### config.mk
export PLATFORM = ihp-sg13g2
export DESIGN_NAME = mem_access_unit
export DESIGN_NICKNAME = d
export VERILOG_FILES = /design/src/rtl/mem_access_unit.sv
export SDC_FILE = /design/constraint.sdc
export NUM_CORES = 1
export LEC_CHECK = 0
export BUFFER_PORTS_ARGS = -buffer_cell sg13g2_buf_2
export CAP_MARGIN = 20
export CORE_AREA = 18 18 187 190
export CTS_CLUSTER_DIAMETER = 120
export DETAILED_ROUTE_END_ITERATION = 6
export DIE_AREA = 0 0 205 208
export PLACE_DENSITY = 0.75
export SLEW_MARGIN = 20
export SYNTH_ARGS = -nofsm -noshare
export SYNTH_HDL_FRONTEND = slang
export SYNTH_SLANG_ARGS = --single-unit
### constraint.sdc
create_clock -name clk -period 2.25 [get_ports clk]
set_input_delay 0 -clock clk [delete_from_list [all_inputs] [get_ports clk]]
set_output_delay 0 -clock clk [all_outputs]
set_load 0.005 [all_outputs]
### src/rtl/mem_access_unit.sv
// ============================================================================
// mem_access_unit
// ----------------------------------------------------------------------------
// Load/store unit between the EX/MEM pipeline register and a data memory with
// a req/ack handshake. A legal access is latched in IDLE. The request is held
// through BUSY until the memory acks it. DONE then presents the result for one
// cycle. Misaligned or unsupported accesses raise MisalignOut and never reach
// the memory. A request that gets no ack within TIMEOUT cycles raises
// BusErrOut and is dropped.
//
// Ports
//   clk, rst            clock, synchronous active-high reset
//   MemWrtAddressIn     byte address of the access
//   MemWrtDataIn        right-aligned store data
//   funct3In            size/sign: 000 B, 001 H, 010 W, 100 BU, 101 HU
//   MemRdEnIn           load request
//   MemWrtEnIn          store request (wins when both enables are set)
//   RegDstIn            load destination register
//   DmemReq/We/Addr/Wdata/Be   memory request, held stable while BUSY
//   DmemAck, DmemRdata  memory completion; rdata valid with ack
//   StallOut            holds the upstream pipeline register
//   ValidOut            one-cycle completion pulse (DONE)
//   LoadDataOut         extended load result (0 for stores)
//   RegDstOut           destination of the completed access
//   MisalignOut         one-cycle pulse for an illegal access
//   BusErrOut           one-cycle pulse when the ack timed out
// Lane logic assumes DATA_W = 32 (four byte lanes).
// ============================================================================
module mem_access_unit #(
    parameter int         DATA_W  = 32,
    parameter logic [3:0] TIMEOUT = 4'd15
) (
    input  logic              clk,
    input  logic              rst,
    input  logic [DATA_W-1:0] MemWrtAddressIn,
    input  logic [DATA_W-1:0] MemWrtDataIn,
    input  logic [2:0]        funct3In,
    input  logic              MemRdEnIn,
    input  logic              MemWrtEnIn,
    input  logic [4:0]        RegDstIn,
    output logic              DmemReq,
    output logic              DmemWe,
    output logic [DATA_W-1:0] DmemAddr,
    output logic [DATA_W-1:0] DmemWdata,
    output logic [3:0]        DmemBe,
    input  logic              DmemAck,
    input  logic [DATA_W-1:0] DmemRdata,
    output logic              StallOut,
    output logic              ValidOut,
    output logic [DATA_W-1:0] LoadDataOut,
    output logic [4:0]        RegDstOut,
    output logic              MisalignOut,
    output logic              BusErrOut
);

    typedef enum logic [1:0] {IDLE, BUSY, DONE} state_t;

    state_t      state;
    logic [1:0]  addr_lo_q;   // byte offset, needed only for load extraction
    logic [2:0]  funct3_q;
    logic [4:0]  regdst_q;
    logic        store_q;
    logic [3:0]  wait_cnt;

    logic              access_req;
    logic              is_store;
    logic              legal;
    logic [1:0]        lo;
    logic [3:0]        be_c;
    logic [DATA_W-1:0] wdata_c;
    logic [7:0]        ld_byte;
    logic [15:0]       ld_half;
    logic [DATA_W-1:0] load_ext;

    assign access_req = MemRdEnIn | MemWrtEnIn;
    assign is_store   = MemWrtEnIn;   // a simultaneous read is dropped
    assign lo         = MemWrtAddressIn[1:0];

    // Legality check and store lane placement for the incoming access.
    always_comb begin
        // NOTE: every combinational output gets a default first so that no
        // branch can leave it unassigned and infer a latch.
        legal   = 1'b0;
        be_c    = 4'b1111;
        wdata_c = MemWrtDataIn;
        case (funct3In)
            3'b000: begin
                legal = 1'b1;
                if (is_store) begin
                    be_c    = 4'b0001 << lo;
                    wdata_c = {4{MemWrtDataIn[7:0]}};
                end
            end
            3'b001: begin
                legal = ~lo[0];
                if (is_store) begin
                    be_c    = lo[1] ? 4'b1100 : 4'b0011;
                    wdata_c = {2{MemWrtDataIn[15:0]}};
                end
            end
            3'b010:  legal = (lo == 2'b00);
            3'b100:  legal = ~is_store;
            3'b101:  legal = ~is_store & ~lo[0];
            default: legal = 1'b0;
        endcase
    end

    // Extract and extend the addressed lane of the returned word.
    always_comb begin
        ld_byte  = DmemRdata[{addr_lo_q, 3'b000} +: 8];
        ld_half  = DmemRdata[{addr_lo_q[1], 4'b0000} +: 16];
        load_ext = DmemRdata;
        case (funct3_q)
            3'b000:  load_ext = {{(DATA_W-8){ld_byte[7]}}, ld_byte};
            3'b100:  load_ext = {{(DATA_W-8){1'b0}}, ld_byte};
            3'b001:  load_ext = {{(DATA_W-16){ld_half[15]}}, ld_half};
            3'b101:  load_ext = {{(DATA_W-16){1'b0}}, ld_half};
            default: load_ext = DmemRdata;
        endcase
    end

    // Stall is combinational so the upstream register holds in the very
    // cycle a legal access is accepted.
    assign StallOut = ~rst & ((state == BUSY) |
                              ((state == IDLE) & access_req & legal));

    always_ff @(posedge clk) begin
        // NOTE: sequential state uses non-blocking assignments only, so every
        // register samples pre-edge values regardless of statement order.
        if (rst) begin
            state       <= IDLE;
            addr_lo_q   <= '0;
            funct3_q    <= '0;
            regdst_q    <= '0;
            store_q     <= 1'b0;
            wait_cnt    <= '0;
            DmemReq     <= 1'b0;
            DmemWe      <= 1'b0;
            DmemAddr    <= '0;
            DmemWdata   <= '0;
            DmemBe      <= '0;
            ValidOut    <= 1'b0;
            LoadDataOut <= '0;
            RegDstOut   <= '0;
            MisalignOut <= 1'b0;
            BusErrOut   <= 1'b0;
        end else begin
            // Pulses default low; they are raised for exactly one cycle below.
            ValidOut    <= 1'b0;
            MisalignOut <= 1'b0;
            BusErrOut   <= 1'b0;
            case (state)
                IDLE: begin
                    if (access_req) begin
                        if (legal) begin
                            addr_lo_q <= lo;
                            funct3_q  <= funct3In;
                            regdst_q  <= RegDstIn;
                            store_q   <= is_store;
                            wait_cnt  <= '0;
                            DmemReq   <= 1'b1;
                            DmemWe    <= is_store;
                            DmemAddr  <= {MemWrtAddressIn[DATA_W-1:2], 2'b00};
                            DmemWdata <= wdata_c;
                            DmemBe    <= be_c;
                            state     <= BUSY;
                        end else begin
                            MisalignOut <= 1'b1;
                        end
                    end
                end
                BUSY: begin
                    // Ack wins over a timeout reached in the same cycle.
                    if (DmemAck) begin
                        DmemReq     <= 1'b0;
                        ValidOut    <= 1'b1;
                        LoadDataOut <= store_q ? '0 : load_ext;
                        RegDstOut   <= regdst_q;
                        state       <= DONE;
                    end else begin
                        wait_cnt <= wait_cnt + 4'd1;
                        if (wait_cnt + 4'd1 == TIMEOUT) begin
                            DmemReq   <= 1'b0;
                            BusErrOut <= 1'b1;
                            state     <= IDLE;
                        end
                    end
                end
                DONE:    state <= IDLE;
                default: state <= IDLE;
            endcase
        end
    end

endmodule
* Word level (Yosys, flattened, before mapping)
Index checks and enable logic that the tools add are counted.
Cells by class: reductions and logical operators 13, add/subtract/negate cells 1, mux-type cells 27, shift-type cells 3, equality and inequality tests 13, bitwise operators 12
Operator list (count):
- $pmux W32 S4 | 1
- $mux W32 | 3
- $pmux W32 S2 | 1
- $shiftx A32 B6 Y16 | 1
- $shiftx A32 B6 Y8 | 1
- $mux W4 | 6
- $pmux W4 S2 | 2
- $eq A3 B3 Y1 const B | 4
- $mux W2 | 4
- $reduce_and A4 Y1 | 2
- $mux W1 | 7
- $eq A3 B1 Y1 const B | 2
- $logic_not A3 Y1 | 2
- $ne A2 B2 Y1 const B | 3
- $not A1 Y1 | 6
- $reduce_and A3 Y1 | 2
- $reduce_or A3 Y1 | 2
- $pmux W1 S5 | 1
- $add A4 B1 Y4 const B | 1
- $and A1 B1 Y1 | 4
- $eq A4 B4 Y1 const B | 1
- $logic_not A2 Y1 | 2
- $pmux W2 S2 | 1
- $shl A1 B2 Y4 const A | 1
- other kinds (8) | 9
Storage, ports and cells: bits in registers 124, output and inout port bits 111, logic and storage cells 84, input bits 109

* Longest topological paths before layout
Gate-level depths: netlist (run 1).
depth in word-level cells 6, gate-level depth with buffers 8

* Least setup slack after synthesis (run 1)
Ideal clock, no wire load.
path type flip-flop to flip-flop, start point reg addr_lo_q[1], end point reg LoadDataOut[21], setup slack 1166 ps, data required time 2118 ps, period minus slack after synthesis 1084 ps, cell stages (with the launch flop) 9, data arrival time 952 ps, buffers on the path 4, path through dfrbpq_1 -> buf_8 -> mux2_1 -> buf_4 -> and2_1 -> o21ai_1 -> buf_4 -> buf_4 -> a221oi_1
On the way: cells in the longest elaborated chain, start to end 3, elaborated cells between the ends (all ways) 4, those cells by class shift: 2; mux: 2
Ends and longest elaborated chain:
- start: declaration | line 59 | logic [1:0] addr_lo_q;
- start signal: assignment | line 156 | addr_lo_q <= lo;
- $shiftx A32 B6 Y16 / $shiftx A32 B6 Y8 (equally long branches) | line 111, 110
- $pmux W32 S4 * | line 113 | case (funct3_q)
- $mux W32 * | line 177 | LoadDataOut <= store_q ? '0 : load_ext;
- end signal: assignment | line 177
- end: declaration | line 50 | output logic [DATA_W-1:0] LoadDataOut,
Every way passes the cells marked *; elsewhere a longest branch is shown, timed or not. A chain may end at the register's enable or synchronous reset.

* Worst setup path in the final report (run 1)
start point reg state[0], end point reg LoadDataOut[1]
On the way: cells in the longest elaborated chain, start to end 2
Ends and longest elaborated chain:
- start: declaration | line 58 | state_t state;
- start signal: assignment | line 131 | state <= IDLE;
- start signal: assignment | line 166 | state <= BUSY;
- start signal: assignment | line 179 | state <= DONE;
- $eq A2 B1 Y1 | line 152 | case (state)
- $reduce_and A2 Y1 (no source line)
Every way passes these cells.

==> metrics.txt, run 1 <==
# TYPE chip_impl_metric gauge
chip_impl_metric{name="cts.htree.levels",unit=""} 5
chip_impl_metric{name="cts_hold_buffers",unit=""} 109
chip_impl_metric{name="dp.cells",unit=""} 1104
chip_impl_metric{name="grt_overflow_total",unit=""} 0
chip_impl_metric{name="wl_metal2",unit="um"} 19800
chip_impl_metric{name="crit_arrival",unit="ns"} 2.05
chip_impl_metric{name="yosys_warnings",unit=""} 1
chip_impl_metric{name="place_worst_setup_slack",unit="ns"} 0.852
chip_impl_metric{name="area_share_of_and_or_nand_nor_cells_after_synthesis",unit=""} 0.176
chip_impl_metric{name="syn-instance-count",unit=""} 756
chip_impl_metric{name="place.port_buffers",unit=""} 217
chip_impl_metric{name="slew_headroom",unit=""} 0.800
chip_impl_metric{name="cts_setup_buffers",unit=""} 0
chip_impl_metric{name="core_region_area",unit="sq um"} 28700
chip_impl_info{name="synth_comb_area_leader",value="compound AO/OA/AOI/OAI gates"} 1
chip_impl_metric{name="floorplan.die_area",unit="sq um"} 42600
chip_impl_metric{name="post_route_cells_drive_above_1_share",unit=""} 0.218
chip_impl_metric{name="yosys.area_share.xor_xnor",unit=""} 0.00346
chip_impl_metric{name="finalClockSkew",unit="ns"} 0.00564
chip_impl_metric{name="synth_seq_area_share",unit=""} 0.483
chip_impl_metric{name="synth_largest_type_area_fraction",unit=""} 0.483
chip_impl_metric{name="area.growth.synth_to_final",unit="%"} 47.0
chip_impl_metric{name="cap_violations",unit=""} 0
chip_impl_info{name="synth_top_cell_by_area",value="dfrbpq_1"} 1
chip_impl_metric{name="global_route_usage_sum",unit=""} 0.114
chip_impl_metric{name="start_util",unit=""} 0.439
chip_impl_metric{name="dr_wl_metal4",unit="um"} 2290
chip_impl_metric{name="ys_ff_latch",unit=""} 124
chip_impl_metric{name="layout_setup_ws",unit="ns"} 0.454
chip_impl_metric{name="swShare",unit=""} 0.189
chip_impl_metric{name="layout.cells.non_filler",unit=""} 1266
chip_impl_metric{name="overall_power",unit="mW"} 6.88
chip_impl_info{name="failing_checks",value="fanout limit"} 1
chip_impl_metric{name="power_frac_seq",unit=""} 0.460
chip_impl_info{name="timing.critical_path.to_type",value="flip-flop"} 1
chip_impl_info{name="unrepaired_setup_endpoints_after_global_routing",value="false"} 1
chip_impl_metric{name="netlist_area",unit="sq um"} 12600
chip_impl_metric{name="grt_antenna_before_repair",unit=""} 0
chip_impl_info{name="critical_path_class",value="flip-flop to flip-flop"} 1
chip_impl_metric{name="floorplan.io_pins",unit=""} 220
chip_impl_info{name="cts_tree",value="built"} 1
chip_impl_metric{name="worst_skew_pair.late_latency",unit="ns"} 0.37
chip_impl_metric{name="final-max-slew-violation-count",unit=""} 0
chip_impl_metric{name="ctsLongestPathBuffers",unit=""} 3
chip_impl_metric{name="multiplexer_fraction_of_the_synthesized_cell_area",unit=""} 0.0418
chip_impl_metric{name="synth-compound-area-share",unit=""} 0.211
chip_impl_metric{name="worst_max_slew_pin_slew",unit="ns"} 0.502
chip_impl_metric{name="final_net_count",unit=""} 1373
chip_impl_metric{name="detail_route.wirelength",unit="um"} 36900
chip_impl_metric{name="routedWlPerCell",unit="um"} 29.2
chip_impl_metric{name="ant_nets",unit=""} 0
chip_impl_metric{name="drt_iter0_markers",unit=""} 515
chip_impl_metric{name="first_pass_iters",unit=""} 5
chip_impl_metric{name="metal3RoutedLength",unit="um"} 14900
chip_impl_metric{name="portion_of_total_power_attributed_to_combinational_logic",unit=""} 0.109
chip_impl_metric{name="numClockSinks",unit=""} 124
chip_impl_metric{name="max_fanout_violation_count",unit=""} 1
chip_impl_metric{name="n_antenna_cell",unit=""} 0
chip_impl_metric{name="crit_path_max_fanout",unit=""} 8
chip_impl_metric{name="proportion_of_power_drawn_by_the_clock_network",unit=""} 0.431
chip_impl_metric{name="numCtsBuffers",unit=""} 49
chip_impl_info{name="synthTopCellsByArea",value="dfrbpq_1, a21oi_1, o21ai_1"} 1
chip_impl_info{name="run_status",value="complete, but fails checks"} 1
chip_impl_metric{name="tns",unit="ns"} 0
chip_impl_metric{name="finalSetupViolCount",unit=""} 0
chip_impl_metric{name="clkSlewWorstSetupHoldPaths",unit="ns"} 0.02
chip_impl_metric{name="cts_resized",unit=""} 0
chip_impl_metric{name="grt_first_pass_wirelength",unit="um"} 54500
chip_impl_metric{name="routed_via_density",unit=""} 6.09
chip_impl_metric{name="tapcells_inserted",unit=""} 0
chip_impl_metric{name="dpl.hpwl",unit="um"} 26000
chip_impl_metric{name="power_density",unit="nW/um^2"} 372
chip_impl_metric{name="grt_start_max_net_pins",unit=""} 17
chip_impl_metric{name="place.gp.congestion",unit=""} 0.596
chip_impl_metric{name="avgSynthCellArea",unit="sq um"} 16.6
chip_impl_info{name="post_synth_most_frequent_cells",value="dfrbpq_1, a21oi_1, o21ai_1"} 1
chip_impl_metric{name="power.ir.vdd_worst",unit="uV"} 6100
chip_impl_metric{name="fin_crit_sh",unit=""} 0.798
chip_impl_info{name="synthMostInstantiatedCell",value="dfrbpq_1"} 1
chip_impl_metric{name="power_leakage",unit="nW"} 790
chip_impl_metric{name="vias_in_the_first_global_route",unit=""} 7538
chip_impl_info{name="cts_root_buffer",value="buf_8"} 1
chip_impl_metric{name="required",unit="ns"} 2.50
chip_impl_metric{name="die_height",unit="um"} 208
chip_impl_metric{name="drc",unit=""} 0
chip_impl_metric{name="netSwitchingPower",unit="mW"} 1.30
chip_impl_metric{name="num_vias",unit=""} 7705
chip_impl_metric{name="netlist-cell-type-count",unit=""} 36
chip_impl_metric{name="timing.fmax",unit="GHz"} 0.557
chip_impl_metric{name="placement_rows",unit=""} 45
chip_impl_metric{name="power.internal",unit="mW"} 5.58
chip_impl_info{name="timing.hold.worst.class",value="primary input to flip-flop"} 1
chip_impl_metric{name="finalHoldViolations",unit=""} 0
chip_impl_metric{name="final_period_minus_worst_setup_slack",unit="ns"} 1.80
chip_impl_info{name="sort_of_element_at_the_start_of_the_critical_path",value="flip-flop"} 1
chip_impl_info{name="synth-main-ff-cell",value="dfrbpq_1"} 1
chip_impl_metric{name="die_x",unit="um"} 205
==> path summary, 6_finish.rpt <==
kind	from	to	slack [ns]	depth (start not counted)
hold / removal	MemRdEnIn	DmemReq$_SDFFE_PP0P_	0.07	5
hold reg to reg	DmemBe[2]$_SDFFE_PP0P_	DmemBe[2]$_SDFFE_PP0P_	0.29	2
setup / recovery	state[0]$_SDFFE_PP0P_	LoadDataOut[1]$_SDFFE_PP0P_	0.45	7
setup reg to reg	state[0]$_SDFFE_PP0P_	LoadDataOut[1]$_SDFFE_PP0P_	0.45	7
==> worst max-delay path, stage by stage (launching register included) <==
cell	delay (ns)
dfrbpq_1	0.23
nor2b_2	0.15
and2_1	0.19
nand2b_2	0.17
buf_1	0.18
buf_1	0.19
a221oi_1	0.17
dlygate4sd3_1	0.40
==> metrics by stage <==
| step | cell area (sq um) | hold slack, ns | utilization |
|---|---|---|---|
| 6_report | 18500 | 0.0668 | 0.645 |
| 5_1_grt | 18500 | 0.0631 | 0.645 |
| 4_1_cts | 18500 | 0.0448 | 0.645 |
| 3_5_place_dp | 15200 | 0.178 | 0.530 |
| 3_3_place_gp | 15200 | 0.176 | 0.530 |
| 2_1_floorplan | 13500 | 0.109 | - |
==> layout by cell type, fill, tap and decap left out, drive strengths merged, types with 3 or more instances in the layout <==
cell type / instances
a221oi: 41
and3: 4
nor4: 9
or4: 8
nor2: 12
nand2: 47
o21ai: 83
tiehi: 124
nand2b: 14
and2: 4
or2: 4
a21oi: 94
a21o: 12
a22oi: 28
nor2b: 29
dfrbpq: 124
and4: 3
xnor2: 3
inv: 12
mux2: 29
buf: 368
nand3: 70
nor3: 21
dlygate4sd3: 109
nand4: 4
nand3b: 6
==> registers in the layout, summed over array words and instances (netlist names), 3 cells and up <==
register and cells:
funct3_q 3, DmemBe 4, LoadDataOut 32, DmemWdata 32, DmemAddr 30, RegDstOut 5, wait_cnt 4, regdst_q 5
==> layout make-up <==
type,instances,area [sq um]
fillers,1367,10200
flip-flops and latches,124,6070
multi-input cells,527,5440
repair buffers,428,4490
clock buffers,49,1500
tie cells,126,914
inverters,8,43.5
clock inverters,4,21.8
==> power by group through the flow <==
| stage | Clock, mW | Combinational, mW | Sequential, mW |
|---|---|---|---|
| finish | 2.97 | 0.749 | 3.17 |
| global route | 3.11 | 0.812 | 3.17 |
| CTS | 2.98 | 0.724 | 3.16 |
| detailed placement | 0 | 0.606 | 3.19 |
| global placement | 0 | 0.599 | 3.18 |
| floorplan | 0 | 0.396 | 3.17 |
==> cell families after synthesis <==
logic type | Yosys count
buffers and inverters | 103
other | 2
XOR/XNOR | 3
AO/OA/AOI/OAI | 258
flip-flops | 124
multiplexers | 29
AND/OR/NAND/NOR | 237
==> layer usage <==
layer / vias up / part of all wire / GRT usage
Metal5: - / 0 / 0
Metal4: 0 / 0.062 / 0.00714
Metal3: 353 / 0.40 / 0.158
Metal2: 3593 / 0.54 / 0.310
Metal1: 3759 / - / -
No activity file was read; power rests on OpenSTA's default activity.
==> run 2, diff against run 1 <==
- ABC_AREA: unset -> 1
- CORE_AREA: 18 18 187 190 -> 18 18 179 182
- DIE_AREA: 0 0 205 208 -> 0 0 197 200
- PLACE_DENSITY: 0.75 -> 0.76
- clock period: 2.25 -> 1.85 ns (I/O delays scaled with it)
==> run 2 against run 1 <==
Count of clock-buffer cells in the layout unchanged. Clock skew is 0.00084 ns higher. Final cell count grew 3.2%. Register-to-register slack worse by 0.18 ns. Global-route usage down 0.64 points. First-iteration DRC count decreased by 41%. Via count fell by 11%. Critical endpoint is now DmemWdata[12]$_SDFFE_PP0P_. The run still ends with fanout limit unresolved.
==> metrics.txt, run 2 <==
# TYPE chip_impl_metric gauge
chip_impl_metric{name="power.ir.vdd_worst",unit="uV"} 15900
chip_impl_metric{name="core_region_area",unit="sq um"} 26100
chip_impl_metric{name="worst_max_slew_pin_slew",unit="ns"} 0.272
chip_impl_metric{name="routed_via_density",unit=""} 5.24
chip_impl_info{name="path_cells",value="dlygate4sd3_1, buf_2, nor3_1, buf_1, nand2b_1, buf_1, nor2b_1, a21oi_1, dlygate4sd3_1, nor2_1, a21oi_1, nor2_1"} 1
chip_impl_info{name="critical_path_class",value="primary input to flip-flop"} 1
chip_impl_metric{name="place.gp.congestion",unit=""} 0.577
chip_impl_info{name="timing.critical_path.to_type",value="flip-flop"} 1
chip_impl_metric{name="final_net_count",unit=""} 1414
chip_impl_metric{name="worst_skew_pair.late_latency",unit="ns"} 0.37
chip_impl_metric{name="crit_arrival",unit="ns"} 1.90
chip_impl_info{name="unrepaired_setup_endpoints_after_global_routing",value="false"} 1
chip_impl_metric{name="syn-instance-count",unit=""} 777
chip_impl_metric{name="post_route_cells_drive_above_1_share",unit=""} 0.214
chip_impl_info{name="largest_registers",value="DmemWdata (32), LoadDataOut (32), DmemAddr (30)"} 1
chip_impl_metric{name="placement_rows",unit=""} 43
chip_impl_metric{name="floorplan.io_pins",unit=""} 220
chip_impl_metric{name="power_leakage",unit="nW"} 670
chip_impl_metric{name="clkSlewWorstSetupHoldPaths",unit="ns"} 0.02
chip_impl_metric{name="use_metal2",unit=""} 0.291
chip_impl_metric{name="r2r_slack",unit="ns"} 0.27
chip_impl_info{name="crit_path_top_delay_cell",value="dlygate4sd3_1"} 1
chip_impl_info{name="cts_root_buffer",value="buf_8"} 1
chip_impl_metric{name="final_period_minus_worst_setup_slack",unit="ns"} 1.66
chip_impl_info{name="cpLargestDelayFamily",value="buffers and inverters"} 1
chip_impl_info{name="global_route.peak_usage_layer",value="Metal2"} 1
chip_impl_metric{name="drc",unit=""} 0
chip_impl_metric{name="vias_in_the_first_global_route",unit=""} 6893
chip_impl_metric{name="ctsLongestPathBuffers",unit=""} 3
chip_impl_metric{name="required",unit="ns"} 2.09
chip_impl_metric{name="timing.fmax",unit="GHz"} 0.604
chip_impl_metric{name="global_route_usage_sum",unit=""} 0.107
chip_impl_metric{name="routedWlPerCell",unit="um"} 24.3
chip_impl_metric{name="start_util",unit=""} 0.437
chip_impl_metric{name="ys_ff_latch",unit=""} 124
chip_impl_metric{name="tapcells_inserted",unit=""} 0
chip_impl_info{name="synthTopCellsByArea",value="dfrbpq_1, a21oi_1, nand2_1"} 1
chip_impl_metric{name="die_x",unit="um"} 197
chip_impl_metric{name="area.growth.synth_to_final",unit="%"} 55.2
chip_impl_info{name="synth-main-ff-cell",value="dfrbpq_1"} 1
chip_impl_metric{name="tns",unit="ns"} 0
chip_impl_metric{name="final-max-slew-violation-count",unit=""} 0
chip_impl_metric{name="num_vias",unit=""} 6849
chip_impl_metric{name="cts_hold_buffers",unit=""} 112
chip_impl_metric{name="numCtsBuffers",unit=""} 49
chip_impl_metric{name="n_antenna_cell",unit=""} 0
chip_impl_metric{name="cap_violations",unit=""} 0
chip_impl_metric{name="slew_headroom",unit=""} 0.892
chip_impl_metric{name="cts.htree.levels",unit=""} 5
chip_impl_info{name="synthMostInstantiatedCell",value="nand2_1"} 1
chip_impl_info{name="run_status",value="complete, but fails checks"} 1
chip_impl_metric{name="cts_setup_buffers",unit=""} 0
chip_impl_metric{name="power_density",unit="nW/um^2"} 471
chip_impl_metric{name="grt_start_max_net_pins",unit=""} 17
chip_impl_metric{name="hold_ws",unit="ns"} 0.0140
chip_impl_info{name="timing.hold.worst.class",value="primary input to flip-flop"} 1
chip_impl_metric{name="ant_nets",unit=""} 0
chip_impl_info{name="failing_checks",value="fanout limit"} 1
chip_impl_metric{name="max_fanout_violation_count",unit=""} 1
chip_impl_info{name="synth_top_cell_by_area",value="dfrbpq_1"} 1
chip_impl_metric{name="grt_first_pass_wirelength",unit="um"} 47700
chip_impl_metric{name="netlist-cell-type-count",unit=""} 26
chip_impl_metric{name="critPathMaxStageDelay",unit="ns"} 0.40
chip_impl_info{name="most-common-layout-cells",value="buf_2, nand2_1, a21oi_1"} 1
chip_impl_metric{name="avgSynthCellArea",unit="sq um"} 14.7
chip_impl_metric{name="grt_overflow_total",unit=""} 0
chip_impl_metric{name="synth_seq_area_share",unit=""} 0.533
chip_impl_metric{name="finalHoldViolations",unit=""} 0
chip_impl_metric{name="first_pass_iters",unit=""} 4
chip_impl_metric{name="grt_antenna_before_repair",unit=""} 0
chip_impl_info{name="final_common_cell",value="buf_2"} 1
chip_impl_metric{name="drt_iter0_markers",unit=""} 306
chip_impl_metric{name="finalSetupViolCount",unit=""} 0
chip_impl_metric{name="numClockSinks",unit=""} 124
chip_impl_metric{name="place.port_buffers",unit=""} 217
chip_impl_info{name="sort_of_element_at_the_start_of_the_critical_path",value="primary input"} 1
chip_impl_metric{name="floorplan.die_area",unit="sq um"} 39400
chip_impl_metric{name="grt_use_metal3",unit=""} 0.152
chip_impl_metric{name="netlist_area",unit="sq um"} 11400
chip_impl_info{name="cts_tree",value="built"} 1
chip_impl_metric{name="fin_crit_sh",unit=""} 0.896
chip_impl_metric{name="detail_route.wirelength",unit="um"} 31700
chip_impl_metric{name="yosys_warnings",unit=""} 1
chip_impl_metric{name="finalClockSkew",unit="ns"} 0.00648
chip_impl_metric{name="place_worst_setup_slack",unit="ns"} 0.470
chip_impl_metric{name="crit_path_max_fanout",unit=""} 8
chip_impl_metric{name="synth_largest_type_area_fraction",unit=""} 0.533
chip_impl_metric{name="cts_resized",unit=""} 0
chip_impl_metric{name="dpl.hpwl",unit="um"} 22700
chip_impl_metric{name="crit_buf_inv",unit=""} 5
chip_impl_metric{name="layout_setup_ws",unit="ns"} 0.193
chip_impl_metric{name="globalRoutemetal4Util",unit=""} 0.00402
chip_impl_metric{name="die_height",unit="um"} 200
chip_impl_info{name="post_synth_most_frequent_cells",value="nand2_1, a21oi_1, dfrbpq_1"} 1
run 2: changes by cell type after synthesis, moves of 10 or more:
cell / previous run / this run
nand2_1: 46 / 153
inv_1: 8 / 80
nor2_1: 10 / 54
a221oi_1: 41 / 0
a21oi_1: 94 / 131
nand3_1: 70 / 39
mux2_1: 29 / 0
a22oi_1: 28 / 7
buf_1: 50 / 29
a21o_1: 12 / 0
nand2b_1: 13 / 3
run 2: worst reg2reg max path, stage delays in order (launching register included):
cell and delay (ns):
dfrbpq_1 0.20, nor2_1 0.12, nand3_1 0.28, buf_1 0.23
buf_1 0.14, nand2_1 0.05, a21oi_1 0.06, dlygate4sd3_1 0.38
run 2: through the flow:
| stage | std cells | utilization | total power [mW] | cell area, sq um |
|---|---|---|---|---|
| floorplan | 901 | - | 4.27 | 12300 |
| global placement | 1142 | 0.550 | 4.56 | 14300 |
| detailed placement | 1142 | 0.550 | 4.58 | 14300 |
| CTS | 1307 | 0.679 | 8.33 | 17700 |
| global route | 1307 | 0.679 | 8.60 | 17700 |
| finish | 1307 | 0.679 | 8.33 | 17700 |
run 2: path summary, 6_finish.rpt:
kind / endpoint / from / cells after the start
setup reg to reg: DmemBe[3]$_SDFFE_PP0P_ / state[0]$_SDFFE_PP0P_ / 7
hold / removal: MisalignOut$_SDFF_PP0_ / MemRdEnIn / 5
setup / recovery: DmemWdata[12]$_SDFFE_PP0P_ / funct3In[1] / 12
hold reg to reg: RegDstOut[3]$_SDFFE_PP0P_ / RegDstOut[3]$_SDFFE_PP0P_ / 2
run 2: kinds of logic (layout without fill, tap and decap cells):
logic type | after synthesis | in the layout | synth area share
AO/OA/AOI/OAI | 222 | 222 | 0.178
buffers and inverters | 139 | 545 | 0.0870
flip-flops | 124 | 124 | 0.533
other | 2 | 126 | 0.00127
AND/OR/NAND/NOR | 290 | 290 | 0.200
run 2: cell type report:
cell class,instances,area (sq um)
fillers,1250,8370
flip-flops and latches,124,6070
repair buffers,411,4410
multi-input cells,512,4310
clock buffers,49,1500
tie cells,126,914
inverters,81,443
clock inverters,4,21.8
run 2: power by group:
group          internal [mW]  switching [mW]
Clock                   2.56            1.03
Sequential              3.84          0.0574
Combinational          0.406           0.430
Total                   6.81            1.52
run 2: per-layer routing:
layer | wire length (um) | share of wire | vias up
Metal1 | - | - | 3552
Metal2 | 17700 | 0.56 | 3115
Metal3 | 12800 | 0.40 | 180
Metal4 | 1200 | 0.038 | 2
Metal5 | 12 | 0.00038 | -
